## src/rtl/shift8_frame_ctrl.sv

```systemverilog
// shift8_frame_ctrl
//   Turns a serial bit stream (MSB of each frame first) into WIDTH-bit words
//   and offers each completed word on a valid/ready port. It also detects
//   words lost because the consumer was still holding the previous one, and
//   partial frames that stall for too long.
//
// Ports
//   clk        rising-edge clock
//   reset      synchronous, active-high reset
//   in_valid   data_in carries a bit this cycle
//   data_in    serial bit, MSB of frame first
//   out_data   completed word, held until accepted
//   out_valid  out_data holds an unconsumed word
//   out_ready  consumer accepts out_data this cycle
//   busy       partial frame in progress
//   bit_count  bits received in the current frame
//   overrun    sticky flag: a completed word was dropped
//   frame_err  one-cycle pulse: partial frame dropped on timeout
//   err_clear  clears overrun (a same-cycle overrun takes priority)
module shift8_frame_ctrl #(
   parameter int WIDTH   = 8,
   parameter int TIMEOUT = 16
) (
   input  logic                         clk,
   input  logic                         reset,
   input  logic                         in_valid,
   input  logic                         data_in,
   output logic [WIDTH-1:0]             out_data,
   output logic                         out_valid,
   input  logic                         out_ready,
   output logic                         busy,
   output logic [$clog2(WIDTH+1)-1:0]   bit_count,
   output logic                         overrun,
   output logic                         frame_err,
   input  logic                         err_clear
);

   localparam int CNT_W  = $clog2(WIDTH + 1);
   localparam int IDLE_W = $clog2(TIMEOUT + 1);

   localparam logic [CNT_W-1:0]  LAST_BIT  = CNT_W'(WIDTH - 1);
   localparam logic [CNT_W-1:0]  FIRST_BIT = CNT_W'(1);
   localparam logic [IDLE_W-1:0] IDLE_LAST = IDLE_W'(TIMEOUT - 1);

   typedef enum logic {
      IDLE = 1'b0,
      RECV = 1'b1
   } state_t;

   state_t              state;
   logic [WIDTH-1:0]    sreg;
   logic [IDLE_W-1:0]   idle_cnt;

   logic                complete;
   logic [WIDTH-1:0]    word;

   // The word is assembled from the incoming bit directly so it can be
   // captured on the same edge that samples the last bit.
   always_comb begin
      complete = in_valid && (state == RECV) && (bit_count == LAST_BIT);
      word     = {sreg[WIDTH-2:0], data_in};
   end

   assign busy = (state == RECV);

   always_ff @(posedge clk) begin
      if (reset) begin
         state     <= IDLE;
         sreg      <= '0;
         out_data  <= '0;
         bit_count <= '0;
         idle_cnt  <= '0;
         out_valid <= 1'b0;
         overrun   <= 1'b0;
         frame_err <= 1'b0;
      end else begin
         frame_err <= 1'b0;

         if (in_valid) begin
            sreg <= word;
         end

         case (state)
            IDLE: begin
               if (in_valid) begin
                  bit_count <= FIRST_BIT;
                  idle_cnt  <= '0;
                  state     <= RECV;
               end
            end
            RECV: begin
               if (in_valid) begin
                  idle_cnt <= '0;
                  if (bit_count == LAST_BIT) begin
                     bit_count <= '0;
                     state     <= IDLE;
                  end else begin
                     bit_count <= bit_count + 1'b1;
                  end
               end else if (idle_cnt == IDLE_LAST) begin
                  // Stalled too long: abandon the partial frame.
                  idle_cnt  <= '0;
                  bit_count <= '0;
                  frame_err <= 1'b1;
                  state     <= IDLE;
               end else begin
                  idle_cnt <= idle_cnt + 1'b1;
               end
            end
            default: begin
               state <= IDLE;
            end
         endcase

         // A new word may replace one that is being accepted this same cycle,
         // which keeps out_valid high across back-to-back words.
         if (complete && (!out_valid || out_ready)) begin
            out_data  <= word;
            out_valid <= 1'b1;
         end else if (out_valid && out_ready) begin
            out_valid <= 1'b0;
         end

         if (complete && out_valid && !out_ready) begin
            overrun <= 1'b1;
         end else if (err_clear) begin
            overrun <= 1'b0;
         end
      end
   end

endmodule

```

## config.mk

```make
export PLATFORM = asap7
export DESIGN_NAME = shift8_frame_ctrl
export DESIGN_NICKNAME = d
export VERILOG_FILES = /design/src/rtl/shift8_frame_ctrl.sv
export SDC_FILE = /design/constraint.sdc
export NUM_CORES = 1
export LEC_CHECK = 0
export BUFFER_PORTS_ARGS = -buffer_cell BUFx2_ASAP7_75t_R
export CORE_MARGIN = 0.75
export CORE_UTILIZATION = 60
export CORNER = WC
export DETAILED_ROUTE_END_ITERATION = 12
export PLACE_DENSITY_LB_ADDON = 0.05
export SLEW_MARGIN = 10
export SYNTH_ARGS = -nofsm -noshare
export SYNTH_HDL_FRONTEND = slang
export SYNTH_SLANG_ARGS = --single-unit
```

## constraint.sdc

```tcl
# times in ps, capacitances in fF
create_clock -name clk -period 940 [get_ports clk]
set_clock_uncertainty 20 [all_clocks]
set_input_delay 47 -clock clk [delete_from_list [all_inputs] [get_ports clk]]
set_output_delay 47 -clock clk [all_outputs]
set_load 1 [all_outputs]
```

=== Word-level counts from Yosys, hierarchy flattened ===
Index checks and enable logic that the tools add are counted.

* Bits in registers: 28
* RAM bits: 0
* Bits of input ports: 6
* Latch bits: 0
* Memories kept: 0
* Word-level logic and storage cells: 47
* Memory bits (read-only): 0

* Magnitude comparators: 0
* Muxes and demuxes: 19
* Div/mod/pow operators: 0
* Bitwise operators: 1
* Eq/ne operators: 4
* Reductions and logical operators: 13
* $mul: 0
* Shifts and indexed selects: 0
* Add/subtract/negate cells: 2

{| class="wikitable"
|+ Operator list
! operator !! number
|-
| 2-to-1 mux 4 bit || 4
|-
| 2-to-1 mux 5 bit || 3
|-
| case mux 5 bit (2 select lines) || 1
|-
| 2-to-1 mux 1 bit || 9
|-
| case mux 4 bit (2 select lines) || 1
|-
| logical AND 1 bit || 6
|-
| adder 5 x 1 -> 5 bit (second input constant) || 1
|-
| == test 5 x 4 -> 1 bit (second input constant) || 1
|-
| adder 4 x 1 -> 4 bit (second input constant) || 1
|-
| == test 4 x 3 -> 1 bit (second input constant) || 1
|-
| nonzero test 2 bit || 2
|-
| inequality test 3 x 2 -> 1 bit (second input constant) || 1
|-
| OR reduction 3 bit || 1
|-
| zero test 1 bit || 2
|-
| inequality test 2 bit (second input constant) || 1
|-
| case mux 1 bit (2 select lines) || 1
|-
| AND reduction 2 bit || 1
|-
| logical OR 1 bit || 1
|-
| NOT 1 bit || 1
|}

=== Logic depth before layout (Yosys ltp) ===
Gate-level depths: netlist of run 1.

* Depth after elaboration: 5
* Gate-level depth with buffers: 5

=== Least setup slack after synthesis of run 1 ===
No wires, ideal clock.

* Path type: flip-flop to flip-flop
* Start: register bit_count[1]
* End: register out_data[0]
* Path buffers: 1
* Cell stages (with the launch flop): 6
* Setup slack: 536.3 ps
* Data required time: 912.1 ps
* Arrival time: 375.8 ps
* Setup time: 7.9 ps
* Path through: DFFHQNx1 -> OR3x1 -> OR5x1 -> OR2x2 -> OA211x2 -> BUFx6f

* Longest elaborated chain between the ends: 3

{| class="wikitable"
|+ RTL lines
! item !! RTL line !! text
|-
| start: declaration || 32 || <nowiki>output logic [$clog2(WIDTH+1)-1:0] bit_count,</nowiki>
|-
| start signal: assignment || 98 || <nowiki>bit_count <= bit_count + 1'b1;</nowiki>
|-
| == test 4 x 3 -> 1 bit || 60 || <nowiki>complete = in_valid && (state == RECV) && (bit_count == LAST_BIT);</nowiki>
|-
| logical AND 1 bit || 60 ||
|-
| logical AND 1 bit || 117 || <nowiki>if (complete && (!out_valid || out_ready)) begin</nowiki>
|-
| end signal: assignment || 118 || <nowiki>out_data <= word;</nowiki>
|-
| end: declaration || 28 || <nowiki>output logic [WIDTH-1:0] out_data,</nowiki>
|}

No other way between the ends.
A chain may end at the register's enable or synchronous reset.

=== Worst setup path after layout of run 1 ===
Ends and elaborated chain as after synthesis.

==> flow_metrics.py, run 1 <==
metrics = {
    "floorplan": {
        "die_height_um": 7.06,
        "fp-row-count": 20,
        "chipWidth_um": 7.06,
        "die_area_um2": 49.8,
        "starting_utilization_of_the_core_area_pct": 62.4,
        "io_pins": 22,
        "floorplan.core_area_um2": 29.7,
    },
    "logic_synthesis": {
        "synth-xor-area-share_pct": 2.59,
        "synthTopCellsByArea": "DFFHQNx1_ASAP7_75t_R, OA211x2_ASAP7_75t_R, BUFx6f_ASAP7_75t_R, INVx1_ASAP7_75t_R, BUFx2_ASAP7_75t_R",
        "netlist_area_um2": 18.5,
        "ys.warnings.count": 1,
        "adder_and_majority_gate_portion_of_the_synthesized_area_pct": 0,
        "yosys.area_share.simple_pct": 18.5,
        "synth_cell_type_count": 23,
        "synth.net_count": 151,
        "synthFlopType": "DFFHQNx1_ASAP7_75t_R",
        "synth_compound_gate_area_share_pct": 16.7,
        "ys_ff_latch": 28,
        "syn_avg_cell_area_um2": 0.128,
        "postSynth.asyncResetShare_pct": 0,
        "netlist.top_cell.by_area": "DFFHQNx1_ASAP7_75t_R",
        "syn-instance-count": 145,
        "synth_largest_type_area_fraction_pct": 44.0,
        "synth-seq-area-share_pct": 44.0,
        "post_synth_most_frequent_cells": "DFFHQNx1_ASAP7_75t_R, INVx1_ASAP7_75t_R, OA211x2_ASAP7_75t_R, BUFx2_ASAP7_75t_R, OR2x2_ASAP7_75t_R",
        "post-synth-top-count-cell": "DFFHQNx1_ASAP7_75t_R",
        "main_combinational_cell_family_by_area_after_synthesis": "simple AND/OR/NAND/NOR gates",
    },
    "sta": {
        "clock.fmax_mhz": 2410,
        "finalHoldWorstSlack_ps": 11.1,
        "finalWorstSetupSlack_ps": 525,
        "final.period_utilization_pct": 44.1,
        "setup-tns-final_ps": 0,
        "slew-limit-headroom_pct": 43.3,
        "setup_viol_count_final": 0,
        "final.min_clock_period_ps": 415,
        "worst-slew-pin-transition_ps": 181,
        "grt_setup_unrepaired": "false",
        "hold_viol_final": 0,
        "maxSlewViolCount": 0,
    },
    "layout": {
        "area_delta_synth_final_pct": 6.68,
        "finish.net_count": 162,
        "n_antenna_cell": 0,
        "layout-drive-gt1-share_pct": 44.2,
        "final_core_util_pct": 66.5,
    },
    "routing": {
        "routed_wire_length_per_instance_um": 1.32,
        "drc_errors": 0,
        "route.antenna.remaining_nets": 0,
        "wirelength_um": 256,
        "firstDrtPassIters": 2,
        "detailroute.via_count": 1093,
        "drt-initial-drc-count": 39,
        "via_per_inst": 5.63,
    },
    "status": {
        "status": "finished, final reports clean",
    },
    "setup_path": {
        "critPathArrivalTime_ps": 448,
        "critical_path.endpoint_type": "flop",
        "path_class": "reg -> reg",
        "critical_path_peak_fanout": 8,
        "worst_ep_required_time_ps": 974,
        "worst_setup_path_start_kind": "flop",
    },
    "place": {
        "finalWeightedCongestion": 0.491,
        "dp_hpwl_um": 195,
        "place_ws_ps": 513,
        "port-buffer-count": 21,
    },
    "clock_network": {
        "clk_pin_slew_worst_paths_ps": 66,
        "post-cts-setup-buffer-count": 0,
        "clkSinkCount": 28,
        "htree_levels": 1,
        "cts-buffers-inserted": 3,
        "worstSkewPairLatency_ps": 74,
        "ctsRootBufferMaster": "BUFx2_ASAP7_75t_R",
        "ctsLongestPathBuffers": 2,
        "cts_tree": "done",
    },
    "power_and_ir_drop": {
        "power.total_mw": 0.0431,
        "vdd.ir_drop.worst_mv": 1.53,
        "leakagePower_nw": 251,
        "power_per_cell_area_mw_per_mm2": 2180,
    },
    "grt": {
        "grt_start_max_net_pins": 23,
        "grt.overflow.total": 0,
        "first_global_vias": 1141,
        "first_pass_grt_wire_length_um": 446,
        "groute.usage.overall_pct": 6.80,
    },
    "min_path": {
        "hp-class": "in -> reg",
    },
    "flow_run": {
        "timing.max_cap.violations": 0,
    },
}
## layout make-up
cell class                 instances  area [um^2]
clock buffer                       3        0.219
fill                             176         9.96
inverter                          27         1.20
multi-input combinational         68         7.00
sequential                        28         8.16
tap                               40         1.17
timing repair buffer              28         2.04
## critical path, stage by stage, from the launching register on
cell and delay, ps:
DFFHQNx1_ASAP7_75t_R 112, OR3x1_ASAP7_75t_R 65, OR4x2_ASAP7_75t_R 88, NOR2x1_ASAP7_75t_R 52, OA211x2_ASAP7_75t_R 55
## report_power, final
| group | switching, mW | total (mW) | leakage, nW | internal (mW) |
|---|---|---|---|---|
| Sequential | 0.000705 | 0.0291 | 73.2 | 0.0283 |
| Clock | 0.00744 | 0.0100 | 2.83 | 0.00260 |
| Combinational | 0.00180 | 0.00400 | 175 | 0.00202 |
| Total | 0.00995 | 0.0431 | 251 | 0.0329 |
## state kept, by name (all words and copies together), names as in the netlist
signal,cells
sreg,7
busy,1
out_data,8
frame_err,1
bit_count,4
idle_cnt,5
overrun,1
out_valid,1
## stage by stage
stage	instance area [um^2]	cells
4_1_cts	19.7	193
3_3_place_gp	19.1	184
2_1_floorplan	18.5	145
5_1_grt	19.8	194
6_report	19.8	194
3_5_place_dp	19.1	184
## final timing paths
path / startpoint / end / slack (ps) / depth (start not counted)
worst max register to register: bit_count[1] / out_data[0] / 525 / 4
worst min register to register: bit_count[3] / bit_count[3] / 81 / 2
worst min-delay path: out_ready / out_valid / 11 / 4
worst max-delay path: bit_count[1] / out_data[0] / 525 / 4
## routing by layer
| layer | track usage, % | wire [um] | vias to the layer above |
|---|---|---|---|
| M6 | 0 | 0 | 0 |
| M7 | 0 | 0 | - |
| M2 | 13.8 | 100 | 556 |
| M3 | 14.5 | 125 | 50 |
| M1 | - | - | 473 |
| M5 | 2.52 | 7 | 0 |
| M4 | 2.35 | 23 | 14 |
## timing repair
| action | 4_1_cts | 5_1_grt |
|---|---|---|
| hold buffers | 6 | 1 |
| gates resized for setup | 0 | 0 |
| hold endpoints to repair | 4 | 1 |
## cells in the final DEF, fill, tap and decap left out, drive strengths merged
| cell | Yosys | final |
|---|---|---|
| AND2 | 4 | 4 |
| AND3 | 4 | 4 |
| OR2 | 9 | 9 |
| OR5 | 2 | 2 |
| AOI21 | 1 | 1 |
| OAI22 | 1 | 1 |
| DFFHQN | 28 | 28 |
| AO21 | 3 | 3 |
| AO33 | 1 | 1 |
| XOR2 | 3 | 3 |
| INV | 27 | 27 |
| OA211 | 16 | 16 |
| OR3 | 4 | 4 |
| OAI21 | 1 | 1 |
| NOR2 | 5 | 5 |
| OA21 | 2 | 2 |
| NAND2 | 8 | 8 |
| OR4 | 2 | 2 |
| AO32 | 2 | 2 |
| BUF | 22 | 31 |
## logic make-up (layout without fill, tap and decap cells)
family / count (synthesis) / in the layout
AOI/OAI and AO/OA: 27 / 27
and+or+nand+nor: 38 / 38
xor gates and xnor gates: 3 / 3
buffers and inverters: 49 / 58
DFF: 28 / 28
(Power assumes the default switching activity.)
==> run 2: changes to the inputs <==
--- a/config.mk
+++ b/config.mk
@@ -6,8 +6,9 @@
 export NUM_CORES = 1
 export LEC_CHECK = 0
 export BUFFER_PORTS_ARGS = -buffer_cell BUFx2_ASAP7_75t_R
+export CORE_ASPECT_RATIO = 2
 export CORE_MARGIN = 0.75
-export CORE_UTILIZATION = 60
+export CORE_UTILIZATION = 50
 export CORNER = WC
 export DETAILED_ROUTE_END_ITERATION = 12
 export PLACE_DENSITY_LB_ADDON = 0.05
==> constraint.sdc (replaced) <==
# times in ps, capacitances in fF
create_clock -name clk -period 360 [get_ports clk]
set_clock_uncertainty 20 [all_clocks]
set_input_delay 18 -clock clk [delete_from_list [all_inputs] [get_ports clk]]
set_output_delay 18 -clock clk [all_outputs]
set_load 1 [all_outputs]
==> flow_metrics.py, run 2 (synthesis results as in run 1) <==
metrics = {
    "status": {
        "status": "complete, but fails checks",
        "failed_checks": "negative setup slack",
    },
    "floorplan": {
        "fp-row-count": 31,
        "chipWidth_um": 5.81,
        "die_area_um2": 58.7,
        "io_pins": 22,
        "starting_utilization_of_the_core_area_pct": 51.9,
        "floorplan.core_area_um2": 35.7,
        "die_height_um": 10.1,
    },
    "power_and_ir_drop": {
        "vdd.ir_drop.worst_mv": 1.86,
        "power_per_cell_area_mw_per_mm2": 5490,
        "leakagePower_nw": 278,
    },
    "layout": {
        "largestRegisters": "out_data (8), sreg (7), idle_cnt (5)",
        "mostFrequentLayoutCells": "BUFx2_ASAP7_75t_R, DFFHQNx1_ASAP7_75t_R, INVx1_ASAP7_75t_R",
        "largest_register": "out_data",
        "layout-drive-gt1-share_pct": 51.1,
        "layout_commonest_cell": "BUFx2_ASAP7_75t_R",
        "final_core_util_pct": 61.6,
        "n_antenna_cell": 0,
        "largest_register_ff_count": 8,
        "finish.net_count": 181,
        "area_delta_synth_final_pct": 18.6,
    },
    "grt": {
        "use_m3_pct": 17.3,
        "groute.usage.overall_pct": 6.73,
        "grt_use_m4_pct": 1.59,
        "first_global_vias": 1279,
        "grt_start_max_net_pins": 20,
        "first_pass_grt_wire_length_um": 513,
        "top_usage_layer": "M3",
        "grt.overflow.total": 0,
        "gr-usage-m2_pct": 11.2,
    },
    "clock_network": {
        "ctsLongestPathBuffers": 2,
        "clkSinkCount": 28,
        "cts-buffers-inserted": 3,
        "htree_levels": 1,
        "clk_pin_slew_worst_paths_ps": 75,
        "worstSkewPairLatency_ps": 78,
        "ctsRootBufferMaster": "BUFx2_ASAP7_75t_R",
        "cts_tree": "done",
    },
    "sta": {
        "final.min_clock_period_ps": 373,
        "clock.fmax_mhz": 2680,
        "slew-limit-headroom_pct": 63.1,
        "hold_viol_final": 0,
        "finalWorstSetupSlack_ps": -13.2,
        "setup_viol_count_final": 8,
        "maxSlewViolCount": 0,
        "finalHoldWorstSlack_ps": 6.44,
        "final.period_utilization_pct": 104,
        "worst-slew-pin-transition_ps": 118,
        "grt_setup_unrepaired": "true",
    },
    "routing": {
        "wirelength_um": 308,
        "via_per_inst": 5.12,
        "routed_wire_length_per_instance_um": 1.31,
        "route.antenna.remaining_nets": 0,
        "drt-initial-drc-count": 20,
        "firstDrtPassIters": 2,
        "drc_errors": 0,
        "detailroute.via_count": 1208,
    },
    "setup_path": {
        "path_class": "reg -> reg",
        "critPathArrivalTime_ps": 435,
        "critical_path.endpoint_type": "flop",
        "critical_path_peak_fanout": 8,
        "worst_setup_path_start_kind": "flop",
        "worst_ep_required_time_ps": 422,
    },
    "min_path": {
        "hp-class": "in -> reg",
    },
    "flow_run": {
        "timing.max_cap.violations": 0,
    },
    "place": {
        "finalWeightedCongestion": 0.534,
        "port-buffer-count": 21,
        "dp_hpwl_um": 238,
    },
}
## run 2: timing repair
action / 4_1_cts / 5_1_grt
pin swaps: 2 / 1
hold buffers: 10 / 1
gates resized for setup: 0 / 0
endpoints found under the hold margin: 11 / 2
setup endpoints to repair: 8 / 9
setup buffers: 1 / 1
## run 2: metal layers
layer  wire, um  vias up
M2           98      639
M4           14       15
M5           11        0
M6            0        0
M7            0        -
M3          183       42
M1            -      512
## run 2: final timing paths
| kind | from | to | slack, ps | cells after the start |
|---|---|---|---|---|
| worst max-delay path | bit_count[0] | out_data[3] | -13 | 4 |
| worst min register to register | bit_count[3] | bit_count[3] | 79 | 2 |
| worst min-delay path | in_valid | sreg[0] | 6 | 4 |
| worst max register to register | bit_count[0] | out_data[3] | -13 | 4 |
## run 2: stage by stage
step	cell area, um^2	cells	power (mW)	setup WS (ps)	TNS, ps
final	22.0	236	0.121	-13.2	-88.0
after global routing	22.0	236	0.123	-22.1	-153
after floorplan	18.6	145	0.0876	-34.7	-277
after global placement	20.7	219	0.0893	-1.86	-11.6
after CTS	21.8	234	0.120	-14.0	-90.8
after detailed placement	20.7	219	0.0895	-6.41	-47.2
## run 2: worst max-delay path, cell delays in order (launching register included)
cell and delay [ps]:
DFFHQNx1_ASAP7_75t_R 98, OR3x1_ASAP7_75t_R 61, OR5x1_ASAP7_75t_R 99, OR2x2_ASAP7_75t_R 47
OA211x2_ASAP7_75t_R 52
## run 2: final cells by class
class / instances / area, um^2
sequential: 28 / 8.16
multi-input combinational: 68 / 7.06
fill: 204 / 13.7
timing repair buffer: 47 / 3.43
tap: 62 / 1.81
inverter: 27 / 1.20
clock buffer: 4 / 0.335
## run 2: where the power goes
| part | switching (mW) | internal (mW) |
|---|---|---|
| logic | 0.00598 | 0.00679 |
| registers | 0.00128 | 0.0740 |
| clock network | 0.0216 | 0.0107 |
| total | 0.0289 | 0.0915 |
==> run 3: changes to the inputs <==
--- a/config.mk
+++ b/config.mk
@@ -8,7 +8,7 @@
 export BUFFER_PORTS_ARGS = -buffer_cell BUFx2_ASAP7_75t_R
 export CORE_ASPECT_RATIO = 2
 export CORE_MARGIN = 0.75
-export CORE_UTILIZATION = 50
+export CORE_UTILIZATION = 56
 export CORNER = WC
 export DETAILED_ROUTE_END_ITERATION = 12
 export PLACE_DENSITY_LB_ADDON = 0.05
==> constraint.sdc (replaced) <==
# times in ps, capacitances in fF
create_clock -name clk -period 380 [get_ports clk]
set_clock_uncertainty 20 [all_clocks]
set_input_delay 19 -clock clk [delete_from_list [all_inputs] [get_ports clk]]
set_output_delay 19 -clock clk [all_outputs]
set_load 1 [all_outputs]
==> flow_metrics.py, run 3 (synthesis results as in run 1) <==
metrics = {
    "place": {
        "dp_hpwl_um": 223,
        "place.detailed.instances": 210,
        "port-buffer-count": 21,
        "finalWeightedCongestion": 0.508,
        "placedInstanceArea_um2": 20.2,
    },
    "clock_network": {
        "cts-buffers-inserted": 3,
        "clkSinkCount": 28,
        "worstSkewPairLatency_ps": 77,
        "ctsRootBufferMaster": "BUFx2_ASAP7_75t_R",
        "cts_repair_resize_count": 0,
        "cts_tree": "done",
        "ctsLongestPathBuffers": 2,
        "htree_levels": 1,
        "clk_pin_slew_worst_paths_ps": 68,
    },
    "power_and_ir_drop": {
        "power_per_cell_area_mw_per_mm2": 5260,
        "vdd.ir_drop.worst_mv": 1.86,
        "power.total_mw": 0.113,
        "leakagePower_nw": 271,
    },
    "routing": {
        "drt-initial-drc-count": 15,
        "wl_m2_um": 83,
        "route.antenna.remaining_nets": 0,
        "drc_errors": 0,
        "wl_m4_um": 14,
        "firstDrtPassIters": 4,
        "via_per_inst": 5.22,
        "routed-wl-m3_um": 171,
        "routed_wire_length_per_instance_um": 1.25,
        "detailroute.via_count": 1179,
        "wirelength_um": 282,
    },
    "layout": {
        "ff_latch_area_um2": 8.16,
        "final_cells": 226,
        "layout-drive-gt1-share_pct": 49.4,
        "area_delta_synth_final_pct": 15.6,
        "mostFrequentLayoutCells": "BUFx2_ASAP7_75t_R, DFFHQNx1_ASAP7_75t_R, INVx1_ASAP7_75t_R",
        "area_of_combinational_cells_with_multiple_inputs_um2": 7.06,
        "n_antenna_cell": 0,
        "largest_register_ff_count": 8,
        "largest_register": "out_data",
        "largestRegisters": "out_data (8), sreg (7), idle_cnt (5)",
        "design_area_um2": 21.4,
        "fillCellCount": 191,
        "finish.net_count": 175,
        "layout_commonest_cell": "BUFx2_ASAP7_75t_R",
    },
    "floorplan": {
        "die_area_um2": 53.7,
        "chipWidth_um": 5.57,
        "die_height_um": 9.64,
        "fp-row-count": 29,
        "io_pins": 22,
        "floorplan.core_area_um2": 31.7,
        "starting_utilization_of_the_core_area_pct": 58.5,
    },
    "grt": {
        "grt_start_max_net_pins": 20,
        "first_global_vias": 1258,
        "grt.overflow.total": 0,
        "grt_use_m4_pct": 1.54,
        "top_usage_layer": "M3",
        "first_pass_grt_wire_length_um": 499,
        "gr-usage-m2_pct": 13.1,
        "use_m3_pct": 17.9,
        "groute.usage.overall_pct": 7.53,
    },
    "setup_path": {
        "critical_path_peak_fanout": 8,
        "critPathArrivalTime_ps": 407,
        "path_class": "reg -> reg",
        "worst_setup_path_start_kind": "flop",
        "critical_path.endpoint_type": "flop",
        "worst_ep_required_time_ps": 418,
    },
    "sta": {
        "final.min_clock_period_ps": 369,
        "final.period_utilization_pct": 97.0,
        "setup_viol_count_final": 0,
        "maxSlewViolCount": 0,
        "grt_setup_unrepaired": "false",
        "hold_viol_final": 0,
        "slew-limit-headroom_pct": 61.7,
        "worst-slew-pin-transition_ps": 123,
        "clock.fmax_mhz": 2710,
    },
    "status": {
        "status": "finished, final reports clean",
    },
    "flow_run": {
        "timing.max_cap.violations": 0,
    },
    "min_path": {
        "hp-class": "in -> reg",
    },
}
==> run 3: per-stage QoR <==
step | utilization [%] | worst slack (ps) | TNS, ps | hold slack [ps]
after floorplan | - | -14.7 | -117 | -9.68
after global placement | 63.8 | 20.8 | 0 | 24.1
after detailed placement | 63.8 | 14.1 | 0 | 24.9
after CTS | 67.4 | 8.22 | 0 | 0.436
after global routing | 67.6 | 1.12 | 0 | 0.441
final | 67.6 | 11.3 | 0 | 1.10
==> run 3: layout make-up <==
type,instances,share of cell area (%)
Tap cell,58,7.89
Inverter,27,5.58
Clock buffer,4,1.56
Sequential cell,28,38.1
Timing Repair Buffer,41,13.9
Multi-Input combinational cell,68,32.9
==> run 3: layer usage <==
metal | vias to the layer above | part of all wire (%)
M7 | - | 0
M6 | 0 | 0
M5 | 0 | 4.6
M4 | 16 | 5.0
M3 | 46 | 61
M2 | 617 | 29
M1 | 500 | -
==> run 3: what timing repair did <==
action | 4_1_cts | 5_1_grt
hold buffers | 11 | 0
endpoints found under the hold margin | 11 | 0
setup buffers | 0 | 1
endpoints found under the setup margin | 0 | 4
==> run 3: path summary, 6_finish.rpt <==
kind | from | endpoint | slack (ps) | depth (start not counted)
hold / removal | in_valid | bit_count[3] | 1 | 4
setup reg to reg | bit_count[0] | out_data[7] | 11 | 4
hold reg to reg | bit_count[3] | bit_count[3] | 81 | 2
setup / recovery | bit_count[0] | out_data[7] | 11 | 4
==> run 3: critical path, cell delays in order (launching register included) <==
cell and delay (ps):
DFFHQNx1_ASAP7_75t_R 95, OR3x1_ASAP7_75t_R 60, OR4x2_ASAP7_75t_R 93, NOR2x2_ASAP7_75t_R 35, OA211x2_ASAP7_75t_R 46
==> run 3: power breakdown <==
| group | switching (mW) | internal (mW) |
|---|---|---|
| clock | 0.0197 | 0.0101 |
| sequential | 0.00118 | 0.0701 |
| combinational | 0.00547 | 0.00603 |
